`src/rtl/qspi_master_tx.sv`:
```
// qspi_master_tx: mode-0, MSB-first single-lane SPI initiator with full-duplex capture,
// back-to-back byte bursts and a programmable chip-select gap between frames.
module qspi_master_tx #(
  parameter int CLKDIV = 4,
  parameter int CS_GAP = 2
) (
  input  logic       clk,
  input  logic       reset,
  input  logic [7:0] txdata,
  input  logic       txvalid,
  output logic       txready,
  output logic [7:0] rxdata,
  output logic       rxvalid,
  output logic       busy,
  output logic       QCK,
  output logic       QSS,
  output logic       QDO,
  input  logic       QDI
);
  typedef enum logic [2:0] {IDLE, SHIFT_LO, SHIFT_HI, HOLD, GAP} state_t;
  state_t state;
  logic [7:0] div;
  logic [2:0] bitn;
  logic [6:0] sh;
  logic [6:0] rx;
  logic div_end, gap_end;
  assign div_end = div == 8'(CLKDIV - 1);
  assign gap_end = div == 8'(CS_GAP - 1);
  // ready in IDLE and in the last cycle of bit 7 so a waiting byte follows with no gap
  assign txready = !reset && (state == IDLE || (state == SHIFT_HI && bitn == 3'd7 && div_end));
  always_ff @(posedge clk) begin
    if (reset) begin
      state   <= IDLE;
      div     <= '0;
      bitn    <= '0;
      sh      <= '0;
      rx      <= '0;
      rxdata  <= '0;
      rxvalid <= 1'b0;
      busy    <= 1'b0;
      QCK     <= 1'b0;
      QSS     <= 1'b1;
      QDO     <= 1'b0;
    end else begin
      rxvalid <= 1'b0;
      case (state)
        IDLE: if (txvalid) begin
          sh    <= txdata[6:0];
          QDO   <= txdata[7];
          QSS   <= 1'b0;
          busy  <= 1'b1;
          div   <= '0;
          bitn  <= '0;
          state <= SHIFT_LO;
        end
        SHIFT_LO: begin
          div <= div_end ? '0 : div + 8'd1;
          if (div_end) begin
            QCK   <= 1'b1;
            state <= SHIFT_HI;
          end
        end
        SHIFT_HI: begin
          div <= div_end ? '0 : div + 8'd1;
          if (div_end) begin
            QCK  <= 1'b0;
            bitn <= bitn + 3'd1;
            rx   <= {rx[5:0], QDI};
            if (bitn == 3'd7) begin
              rxdata  <= {rx, QDI};
              rxvalid <= 1'b1;
              if (txvalid) begin
                sh    <= txdata[6:0];
                QDO   <= txdata[7];
                state <= SHIFT_LO;
              end else state <= HOLD;
            end else begin
              QDO   <= sh[6];
              sh    <= {sh[5:0], 1'b0};
              state <= SHIFT_LO;
            end
          end
        end
        HOLD: begin
          div <= div_end ? '0 : div + 8'd1;
          if (div_end) begin
            QSS   <= 1'b1;
            state <= GAP;
          end
        end
        GAP: begin
          div <= gap_end ? '0 : div + 8'd1;
          if (gap_end) begin
            busy  <= 1'b0;
            state <= IDLE;
          end
        end
        default: state <= IDLE;
      endcase
    end
  end
endmodule

```
`config.mk`:
```
export PLATFORM = ihp-sg13g2
export DESIGN_NAME = qspi_master_tx
export DESIGN_NICKNAME = d
export VERILOG_FILES = /design/src/rtl/qspi_master_tx.sv
export SDC_FILE = /design/constraint.sdc
export NUM_CORES = 1
export LEC_CHECK = 0
export CAP_MARGIN = 20
export CORE_MARGIN = 20
export CORE_UTILIZATION = 47
export DETAILED_ROUTE_END_ITERATION = 6
export DONT_BUFFER_PORTS = 1
export GPL_TIMING_DRIVEN = 0
export PLACE_DENSITY = 0.61
export SLEW_MARGIN = 20
export SYNTH_ARGS = -nofsm -noshare
export SYNTH_HDL_FRONTEND = slang
export SYNTH_SLANG_ARGS = --single-unit
```
`constraint.sdc`:
```
create_clock -name clk -period 1.6 [get_ports clk]
set_clock_uncertainty 0.05 [all_clocks]
set_input_delay 0.24 -clock clk [delete_from_list [all_inputs] [get_ports clk]]
set_output_delay 0.24 -clock clk [all_outputs]
set_load 0.02 [all_outputs]
```
# == Word level (Yosys, flattened, before mapping) ==
# Index checks and enable logic that the tools add are counted.
# totals
register_bits,41
latchBits,0
ram_bits,0
mem_bits_ro,0
inputBits,12
output_inout_bits,14
elab_cells,81
mem_count,0
# classes
add_sub_neg,2
n_mul,0
div_mod_pow,0
n_lt_le_gt_ge,0
n_eq_ne,12
shift,0
n_mux,32
n_bitwise,2
n_reduce_logical,22
# op_table
operator,count
two-way mux 3 bit,8
two-way mux 8 bit,3
one-hot mux 8 bit (3 select lines),1
two-way mux 7 bit,3
one-hot mux 3 bit (5 select lines),1
AND reduction 3 bit,5
one-hot mux 7 bit (2 select lines),1
!= test 2 bit (second input constant),5
two-way mux 1 bit,9
adder 8 x 1 -> 8 bit (second input constant),1
equality test 8 x 1 -> 1 bit (second input constant),1
equality test 8 x 2 -> 1 bit (second input constant),1
one-hot mux 1 bit (2 select lines),4
nonzero test 2 bit,4
equality test 3 x 2 -> 1 bit (second input constant),2
equality test 3 bit (second input constant),2
one-hot mux 3 bit (2 select lines),1
AND reduction 2 bit,3
OR reduction 3 bit,2
AND reduction 5 bit,1
adder 3 x 1 -> 3 bit (second input constant),1
equality test 3 x 1 -> 1 bit (second input constant),1
logical AND 1 bit,3
logical NOT 3 bit,1
5 further kinds,6

# == Depth between registers and ports, before layout ==
# Gate-level depths: netlist (run 1).
# depth
depth_word,5
mapped_depth,8
ltp_nobuf,5

# == Least setup slack after synthesis (run 1) ==
# No wires, ideal clock.
# synth_path
kind,reg2reg
startpoint,register div[2]
endpoint,register sh[4]
setup_time_ns,0.122
arrival_time_ns,1.070
t_required_ns,1.428
slack_ns,0.359
stages_incl_launch_ff,8
n_path_buf,2
synth_period_minus_slack_ns,1.241
path_cell_list,dfrbpq_1 > nor4_2 > nand3_1 > a221oi_1 > buf_2 > buf_8 > o21ai_1 > a21oi_2
# synth_via
elab_chain_len,3
# synth_rtl
item,line_no,rtl
from (decl),22,logic [7:0] div;
from (signal assigned),57,div <= div_end ? '0 : div + 8'd1;
from (signal assigned),64,div <= div_end ? '0 : div + 8'd1;
from (signal assigned),85,div <= div_end ? '0 : div + 8'd1;
equality test 8 x 2 -> 1 bit,27,assign div_end = div == 8'(CLKDIV - 1);
!= test 2 bit (no line),n/a,
AND reduction 2 bit (no line),n/a,
to (signal assigned),48,sh <= txdata[6:0];
to (signal assigned),73,sh <= txdata[6:0];
to (signal assigned),79,"sh <= {sh[5:0], 1'b0};"
to (decl),24,logic [6:0] sh;
# No other way between the ends.
# A chain may end at the register's enable or synchronous reset.

# == Worst setup path in the final report (run 1) ==
# layout_path
startpoint,register div[3]
endpoint,output port txready
# layout_via
elab_chain_len,4
# layout_rtl
item,line_no,rtl
equality test 8 x 2 -> 1 bit,27,
logical AND 1 bit,30,assign txready = !reset && (state == IDLE || (state == SHIFT_HI && bitn == 3'd7 && div_end));
logical OR 1 bit,30,
logical AND 1 bit,30,
to (decl),11,"output logic txready,"
# No other way between the ends.

==> results of run 1 <==
## final timing paths
kind / startpoint / slack [ps] / to / cells past startpoint
setup / recovery: div[3] / 120 / txready / 5
hold reg to reg: rx[6] / 240 / rxdata[7] / 2
setup reg to reg: div[3] / 140 / rxdata[0] / 7
hold / removal: QDI / 70 / rx[0] / 2
## layout make-up
| type | count | share of cell area [%] |
|---|---|---|
| clock buffer | 9 | 2.92 |
| multi-input combinational | 173 | 38.1 |
| inverter | 5 | 0.609 |
| buffer | 14 | 3.77 |
| tie | 41 | 6.66 |
| clock inverter | 7 | 0.852 |
| sequential | 41 | 44.9 |
| timing repair buffer | 13 | 2.15 |
## metrics by stage
| step | area [um2] | instances | setup slack, ps |
|---|---|---|---|
| 5_1_grt | 4470 | 303 | 13.5 |
| 3_3_place_gp | 4200 | 274 | 78.8 |
| 3_5_place_dp | 4270 | 284 | -122 |
| 4_1_cts | 4470 | 303 | 50.7 |
| 6_report | 4470 | 303 | 124 |
| 2_1_floorplan | 4200 | 274 | 359 |
## worst max-delay path, stage by stage (launching register included)
cell and delay (ps):
dfrbpq_1 230, nor4_2 150, nand3_1 150, buf_1 120
o21ai_1 100, and3_1 200
## where the power goes
| group | switching [mW] | internal, mW |
|---|---|---|
| clock network | 0.246 | 0.220 |
| logic | 0.0614 | 0.0364 |
| registers | 0.0121 | 1.41 |
## sequential cells by signal, summed over array words and instances, names as in the netlist
name	flops
div	8
QDO	1
rxdata	8
rxvalid	1
state	3
rx	7
busy	1
bitn	3
QSS	1
QCK	1
sh	7
## placed cells by master (no fill, tap or decap)
master	n
nand2b_1	11
a221oi_1	3
or2_2	1
nor2_1	17
nand4_1	2
dfrbpq_1	41
nor3_1	9
or2_1	2
tiehi	41
mux2_2	1
buf_8	3
and4_1	1
nor4_1	2
mux2_1	1
xor2_1	6
xnor2_1	3
or4_2	1
nand3b_1	1
or4_1	1
nor4_2	3
inv_1	12
nor2_2	1
nand3_1	7
and3_1	9
o21ai_1	11
a22oi_1	1
nand2_1	29
buf_1	19
and2_1	4
a21o_1	2
a21oi_2	3
buf_4	11
nand2_2	2
buf_2	3
nor2b_1	4
a21oi_1	35
## routing by layer
metal | GRT usage (%) | wire [um] | up-vias | share of wire [%]
Metal1 | - | - | 933 | -
Metal2 | 15.2 | 3830 | 722 | 57
Metal3 | 8.13 | 2760 | 28 | 41
Metal4 | 0 | 100 | 0 | 1.5
Metal5 | 0 | 0 | - | 0
## cells by family after synthesis
group | after synthesis
AOI/OAI and AO/OA | 55
xor gates and xnor gates | 9
buffers and inverters | 19
DFF | 41
muxes | 2
other | 1
and+or+nand+nor | 107
## what timing repair did
item | in CTS | in global routing
endpoints found under the setup margin | 12 | 4
pin swaps | 2 | 0
setup buffers | 3 | 0
resized for setup | 0 | 2
==> results.cfg, run 1 <==
[setup_path]
critical_path_arrival_ps = 1190
critical_path_class = flip-flop to primary output
worstSetupStartpointType = flip-flop
worstPathRequired_ps = 1310
cp-end-kind = primary output
path_max_fanout = 5

[sta]
finalCritPeriodShare_pct = 92.2
worstMarginPinSlew_ps = 303
setup_violations = 0
finalCriticalPeriod_ps = 1480
finalSetupTns_ps = 0
fmax_ghz = 0.678
slew_violations = 0
rsz0062_at_grt = no
timing.slew.headroom_pct = 87.9
whs_ps = 65.9
drv_fanout = 0
hold_violations = 0

[synth]
synth-seq-area-share_pct = 51.3
synth_compound_area_share_pct = 13.8
synth.area.top_cells = dfrbpq_1, a21oi_1, nand2_1
yosys_warnings = 1
synth_most_common_cell = dfrbpq_1
yosysUniqueCellTypes = 36
synth-main-ff-cell = dfrbpq_1
avgSynthCellArea_um2 = 16.7
synth.area.mux_share_pct = 0.974
synthCells = 234
synth.largest_area_cell = dfrbpq_1
synth_comb_area_leader = simple AND/OR/NAND/NOR gates
synth_simple_gate_area_share_pct = 25.3
ys_ff_latch = 41
synth_top_area_share_pct = 51.3
syn-cell-area_um2 = 3910
synth-xor-area-share_pct = 3.34
synth_commonest_cells = dfrbpq_1, a21oi_1, nand2_1, nor2_1

[clocking]
clk_latency_ps = 240
cts_tree = built
cts_sinks = 41
cts_max_level = 3
ctsRootBufferMaster = buf_4
clk_pin_slew_worst_paths_ps = 50
numCtsBuffers = 9
clk_path_buf_depth = 2
hold_buffers = 0

[routing]
drt_iter0_markers = 117
drtAntennaViolNets = 0
drt_wl_total_um = 6690
dr.pass1.iters = 4
vias = 1683
drcViolationCount = 0
viasPerCell = 5.55
wire_per_inst_um = 22.1

[cells_and_area]
multiInputGateArea_um2 = 1700
fillCellCount = 439
insertedDiodeCount = 0
fin_util_pct = 56.7
final_nets = 310
regArea_um2 = 2010
drive_gt1_share_pct = 9.57
syn_to_final_growth_pct = 14.3

[outcome]
status = finished, final reports clean

[floorplanning]
die_x_um = 131
num_rows = 23
dieArea_um2 = 17200
core_area_um2 = 7890
fp.dieH_um = 131
nWellTaps = 0
start_util_pct = 49.6
io_pins = 26

[placement]
dpl.hpwl_um = 5070
portBuffers = 0
gp_congestion = 0.472

[global_route]
grt_pass1_vias = 1687
grt_first_pass_wirelength_um = 10700
antenna_found_initial = 0
grt.total_usage_pct = 5.61
grt_overflow_total = 0
grt_max_degree = 9

[flow_run]
max_cap_viol_count = 0

[power_and_ir_drop]
ir_worst_vdd_mv = 2.83
power_mw = 1.98
p_leak_nw = 228
power_density_nw_per_um2 = 444

[worst_hold_path]
hp-class = input pin to flip-flop
Power figures use the tool's default switching activity.
==> run 2: changes to the inputs <==
--- a/config.mk
+++ b/config.mk
@@ -7,11 +7,11 @@
 export LEC_CHECK = 0
 export CAP_MARGIN = 20
 export CORE_MARGIN = 20
-export CORE_UTILIZATION = 47
+export CORE_UTILIZATION = 55
 export DETAILED_ROUTE_END_ITERATION = 6
 export DONT_BUFFER_PORTS = 1
 export GPL_TIMING_DRIVEN = 0
-export PLACE_DENSITY = 0.61
+export PLACE_DENSITY = 0.7
 export SLEW_MARGIN = 20
 export SYNTH_ARGS = -nofsm -noshare
 export SYNTH_HDL_FRONTEND = slang
==> run 2 against run 1 <==
  * Via count up 1.3%
  * Hold slack better by 12 ps
  * Power about the same
  * Non-clock buffer count unchanged
  * Utilization up 10 points
  * Sequential power about the same
  * Critical path depth up 2
  * Final cell count unchanged
  * Largest cell class unchanged
  * Largest power group unchanged
==> results.cfg, run 2 (synthesis gave the netlist of run 1 again) <==
[floorplanning]
fp.dieH_um = 124
dieArea_um2 = 15500
core_area_um2 = 6670
num_rows = 21
io_pins = 26
start_util_pct = 58.7
die_x_um = 124
nWellTaps = 0

[global_route]
grt.total_usage_pct = 6.49
grt_overflow_total = 0
antenna_found_initial = 0
grt_pass1_vias = 1787
grt_first_pass_wirelength_um = 11200
grt_max_degree = 9

[sta]
hold_violations = 0
whs_ps = 77.6
finalSetupTns_ps = 0
fmax_ghz = 0.679
slew_violations = 0
setup_ws_ps = 126
timing.slew.headroom_pct = 88.3
rsz0062_at_grt = no
finalCritPeriodShare_pct = 92.1
finalCriticalPeriod_ps = 1470
setup_violations = 0
drv_fanout = 0
worstMarginPinSlew_ps = 294

[power_and_ir_drop]
p_leak_nw = 154
power_mw = 1.98
power_density_nw_per_um2 = 444
ir_worst_vdd_mv = 4.44

[placement]
gp_congestion = 0.472
dp_slack_ps = -124
placed_area_um2 = 4270
dpl.hpwl_um = 5160
dpl.cell_count = 284
portBuffers = 0

[routing]
drcViolationCount = 0
wire_per_inst_um = 22.1
drt_iter0_markers = 78
drtAntennaViolNets = 0
vias = 1705
dr.pass1.iters = 4
viasPerCell = 5.63
drt_wl_total_um = 6710

[clocking]
clk_path_buf_depth = 2
ctsRootBufferMaster = buf_4
cts_tree = built
cts_max_level = 3
numCtsBuffers = 9
clk_latency_ps = 220
clk_pin_slew_worst_paths_ps = 40
hold_buffers = 0
cts_sinks = 41

[cells_and_area]
fillCellCount = 334
most-common-layout-cells = dfrbpq_1, tiehi, a21oi_1
insertedDiodeCount = 0
top_regs = div (8), rxdata (8)
final_nets = 310
syn_to_final_growth_pct = 14.4
drive_gt1_share_pct = 9.90
final_cell_area_um2 = 4470
fin_cells = 303
fin_util_pct = 67.1

[flow_run]
max_cap_viol_count = 0

[setup_path]
critical_path_class = flip-flop to flip-flop
path_max_fanout = 8
worstPathRequired_ps = 1650
critical_path_arrival_ps = 1530
worstSetupStartpointType = flip-flop
cp-end-kind = flip-flop

[worst_hold_path]
hp-class = input pin to flip-flop

[outcome]
status = finished, final reports clean
## run 2: changes by cell type in the layout (fill, tap and decap cells not counted)
| cell | change |
|---|---|
| nor2_1 | -1 |
| nor2_2 | +1 |
## run 2: timing repair
action	CTS	global route
setup buffers	3	0
endpoints found under the setup margin	13	9
resized for setup	0	3
pin swaps	2	0
## run 2: metal layers
layer	vias to the layer above	GRT usage (%)	wire length [um]
Metal1	931	-	-
Metal2	749	17.2	3740
Metal3	25	9.69	2800
Metal4	0	0	164
Metal5	-	0	0
## run 2: critical path, cell delays in order, from the launching register on
cell	delay (ps)
dfrbpq_1	220
nor4_2	170
nand2_1	200
nor4_2	240
buf_8	130
buf_1	170
nand2b_1	120
a21oi_1	70
## run 2: final cells by class
class / instances / area, um2 / area share (%)
sequential: 41 / 2010 / 44.9
multi-input combinational: 173 / 1710 / 38.2
tie: 41 / 298 / 6.65
buffer: 14 / 169 / 3.77
clock buffer: 9 / 131 / 2.92
timing repair buffer: 13 / 96.2 / 2.15
clock inverter: 7 / 38.1 / 0.852
inverter: 5 / 27.2 / 0.608
## run 2: final timing paths
kind	startpoint	end	slack [ps]	depth (start not counted)
worst max-delay path	div[2]	rxdata[0]	130	7
worst min register to register	rx[6]	rxdata[7]	250	2
worst max register to register	div[2]	rxdata[0]	130	7
worst min-delay path	QDI	rxdata[0]	80	2
## run 2: report_power, final
part	internal [mW]	switching, mW	total [mW]
logic	0.0366	0.0629	0.0996
registers	1.41	0.0128	1.42
clock network	0.220	0.245	0.465
total	1.66	0.321	1.98
==> run 3: changes to the inputs <==
--- a/config.mk
+++ b/config.mk
@@ -6,12 +6,14 @@
 export NUM_CORES = 1
 export LEC_CHECK = 0
 export CAP_MARGIN = 20
+export CELL_PAD_IN_SITES_DETAIL_PLACEMENT = 1
+export CELL_PAD_IN_SITES_GLOBAL_PLACEMENT = 1
 export CORE_MARGIN = 20
-export CORE_UTILIZATION = 55
+export CORE_UTILIZATION = 50
 export DETAILED_ROUTE_END_ITERATION = 6
 export DONT_BUFFER_PORTS = 1
 export GPL_TIMING_DRIVEN = 0
-export PLACE_DENSITY = 0.7
+export PLACE_DENSITY = 0.78
 export SLEW_MARGIN = 20
 export SYNTH_ARGS = -nofsm -noshare
 export SYNTH_HDL_FRONTEND = slang
==> constraint.sdc (replaced) <==
create_clock -name clk -period 1.6 [get_ports clk]
set_clock_uncertainty 0.05 [all_clocks]
set_input_delay 0.08 -clock clk [delete_from_list [all_inputs] [get_ports clk]]
set_output_delay 0.08 -clock clk [all_outputs]
set_load 0.01 [all_outputs]
==> run 3 against run 2 <==
  * Count of clock-buffer cells in the layout stayed put
  * Die area is 6.7% higher
  * Worst setup slack better by 14 ps
  * Power is 0.94% higher
  * Via count is 4.8% higher
  * Flip-flop and latch count stayed put
  * Non-clock buffer count is 7 higher
  * First-iteration DRC count is 6.4% higher
  * Critical path type unchanged
==> results.cfg, run 3 (synthesis gave the netlist of run 1 again) <==
[outcome]
status = finished, final reports clean

[setup_path]
worstRegToRegCells = 8
slowest_delay_ps = 220
critical_path_class = flip-flop to flip-flop
rrSetupSlack_ps = 140
path_common_cell = buf_2
path_max_fanout = 8
critical_path_arrival_ps = 1530
reg2reg_from = div[2]
cp-startpoint = div[2]
slowest_stage = dfrbpq_1
r2r_end = sh[4]
critPathBufInv = 3
crit_end = sh[4]
worstSetupStartpointType = flip-flop
path_depth = 8
cp-end-kind = flip-flop
crit_chain = nor4_2 > nand3_1 > a221oi_1 > buf_2 > buf_8 > buf_2 > o21ai_1 > a21oi_2
worstPathRequired_ps = 1670
critical-path-top-delay-family = buffers and inverters

[sta]
slew_violations = 0
finalCritPeriodShare_pct = 91.3
fmax_ghz = 0.685
rsz0062_at_grt = no
worstMarginPinSlew_ps = 301
timing.slew.headroom_pct = 88.0
setup_violations = 0
hold_violations = 0
drv_fanout = 0
finalCriticalPeriod_ps = 1460

[power_and_ir_drop]
p_leak_nw = 155
power_mw = 2.00
power_density_nw_per_um2 = 435
ir_worst_vdd_mv = 3.88

[clocking]
clk_path_buf_depth = 2
cts_max_level = 3
cts_tree = built
clk_pin_slew_worst_paths_ps = 50
ctsRootBufferMaster = buf_4
cts_sinks = 41
numCtsBuffers = 9
clk_latency_ps = 240

[cells_and_area]
drive_gt1_share_pct = 10.0
regArea_um2 = 2010
fin_cells = 310
multiInputGateArea_um2 = 1710
insertedDiodeCount = 0
fillCellCount = 504
top_regs = div (8), rxdata (8)
final_nets = 317
most-common-layout-cells = dfrbpq_1, tiehi, a21oi_1
syn_to_final_growth_pct = 17.6

[routing]
vias = 1787
dr.pass1.iters = 4
drtAntennaViolNets = 0
drcViolationCount = 0
viasPerCell = 5.76
drt_wl_total_um = 7380
wire_per_inst_um = 23.8
drt_iter0_markers = 83

[global_route]
grt_pass1_vias = 1882
grt_first_pass_wirelength_um = 11800
grt.total_usage_pct = 6.64
antenna_found_initial = 0
grt_overflow_total = 0
grt_max_degree = 9

[floorplanning]
die_x_um = 128
core_area_um2 = 7300
num_rows = 22
dieArea_um2 = 16500
nWellTaps = 0
start_util_pct = 53.6
fp.dieH_um = 128
io_pins = 26

[placement]
dpl.hpwl_um = 5360
gp_congestion = 0.479
dpl.cell_count = 284
portBuffers = 0

[worst_hold_path]
hp-class = input pin to flip-flop

[flow_run]
max_cap_viol_count = 0
[run 3: cell count changes in the layout (fill, tap and decap cells not counted)]
cell	previous run	this run
buf_1	19	18
nand2_2	2	3
dlygate4sd3_1	0	8
nand2_1	29	28
[run 3: worst min-delay path by stage]
stage,startpoint,to,depth (start not counted)
6_report,txdata[0],sh[0],4
5_1_grt,txdata[0],sh[0],4
4_1_cts,txdata[5],sh[5],3
3_5_place_dp,QDI,rx[0],2
3_3_place_gp,QDI,rxdata[0],2
2_1_floorplan,QDI,rxdata[0],2
[run 3: metal layers]
metal   vias up  wire length (um)  track usage, %  share of wire (%)
Metal2      835              4140            17.2                 56
Metal5        -                 0               0                  0
Metal3       12              3170            10.2                 43
Metal1      940                 -               -                  -
Metal4        0                61               0               0.83
[run 3: layout make-up]
| cell class | count | share of cell area [%] |
|---|---|---|
| Buffer | 14 | 3.67 |
| Timing Repair Buffer | 20 | 4.77 |
| Tie cell | 41 | 6.47 |
| Clock inverter | 7 | 0.828 |
| Inverter | 5 | 0.591 |
| Clock buffer | 9 | 2.84 |
| Sequential cell | 41 | 43.7 |
| Multi-Input combinational cell | 173 | 37.2 |
[run 3: timing repair]
action / CTS / global route
setup buffers: 2 / 0
hold endpoints to repair: 8 / 1
endpoints found under the setup margin: 13 / 10
hold buffers: 7 / 1
resized for setup: 0 / 4
pin swaps: 2 / 0
[run 3: worst register-to-register path, delay by kind of cell (launching register included)]
family	cells	stage delay, ps
buf+inv	3	390
compound gates	3	340
simple gates	2	340
flops	1	220
[run 3: report_power, final]
| part | internal, mW | switching, mW |
|---|---|---|
| clock network | 0.220 | 0.252 |
| logic | 0.0471 | 0.0661 |
| registers | 1.41 | 0.0108 |
| total | 1.67 | 0.329 |
[run 3: per-stage QoR]
step	instance area, um2	setup TNS (ps)	worst slack, ps	hold slack [ps]	util (%)
after global placement	4200	0	71.8	141	57.5
final	4600	0	140	37.4	63.0
after CTS	4570	0	53.7	0.0262	62.6
after detailed placement	4270	-1350	-189	148	58.5
after global routing	4600	0	20.4	39.9	63.0
after floorplan	4200	0	359	136	-
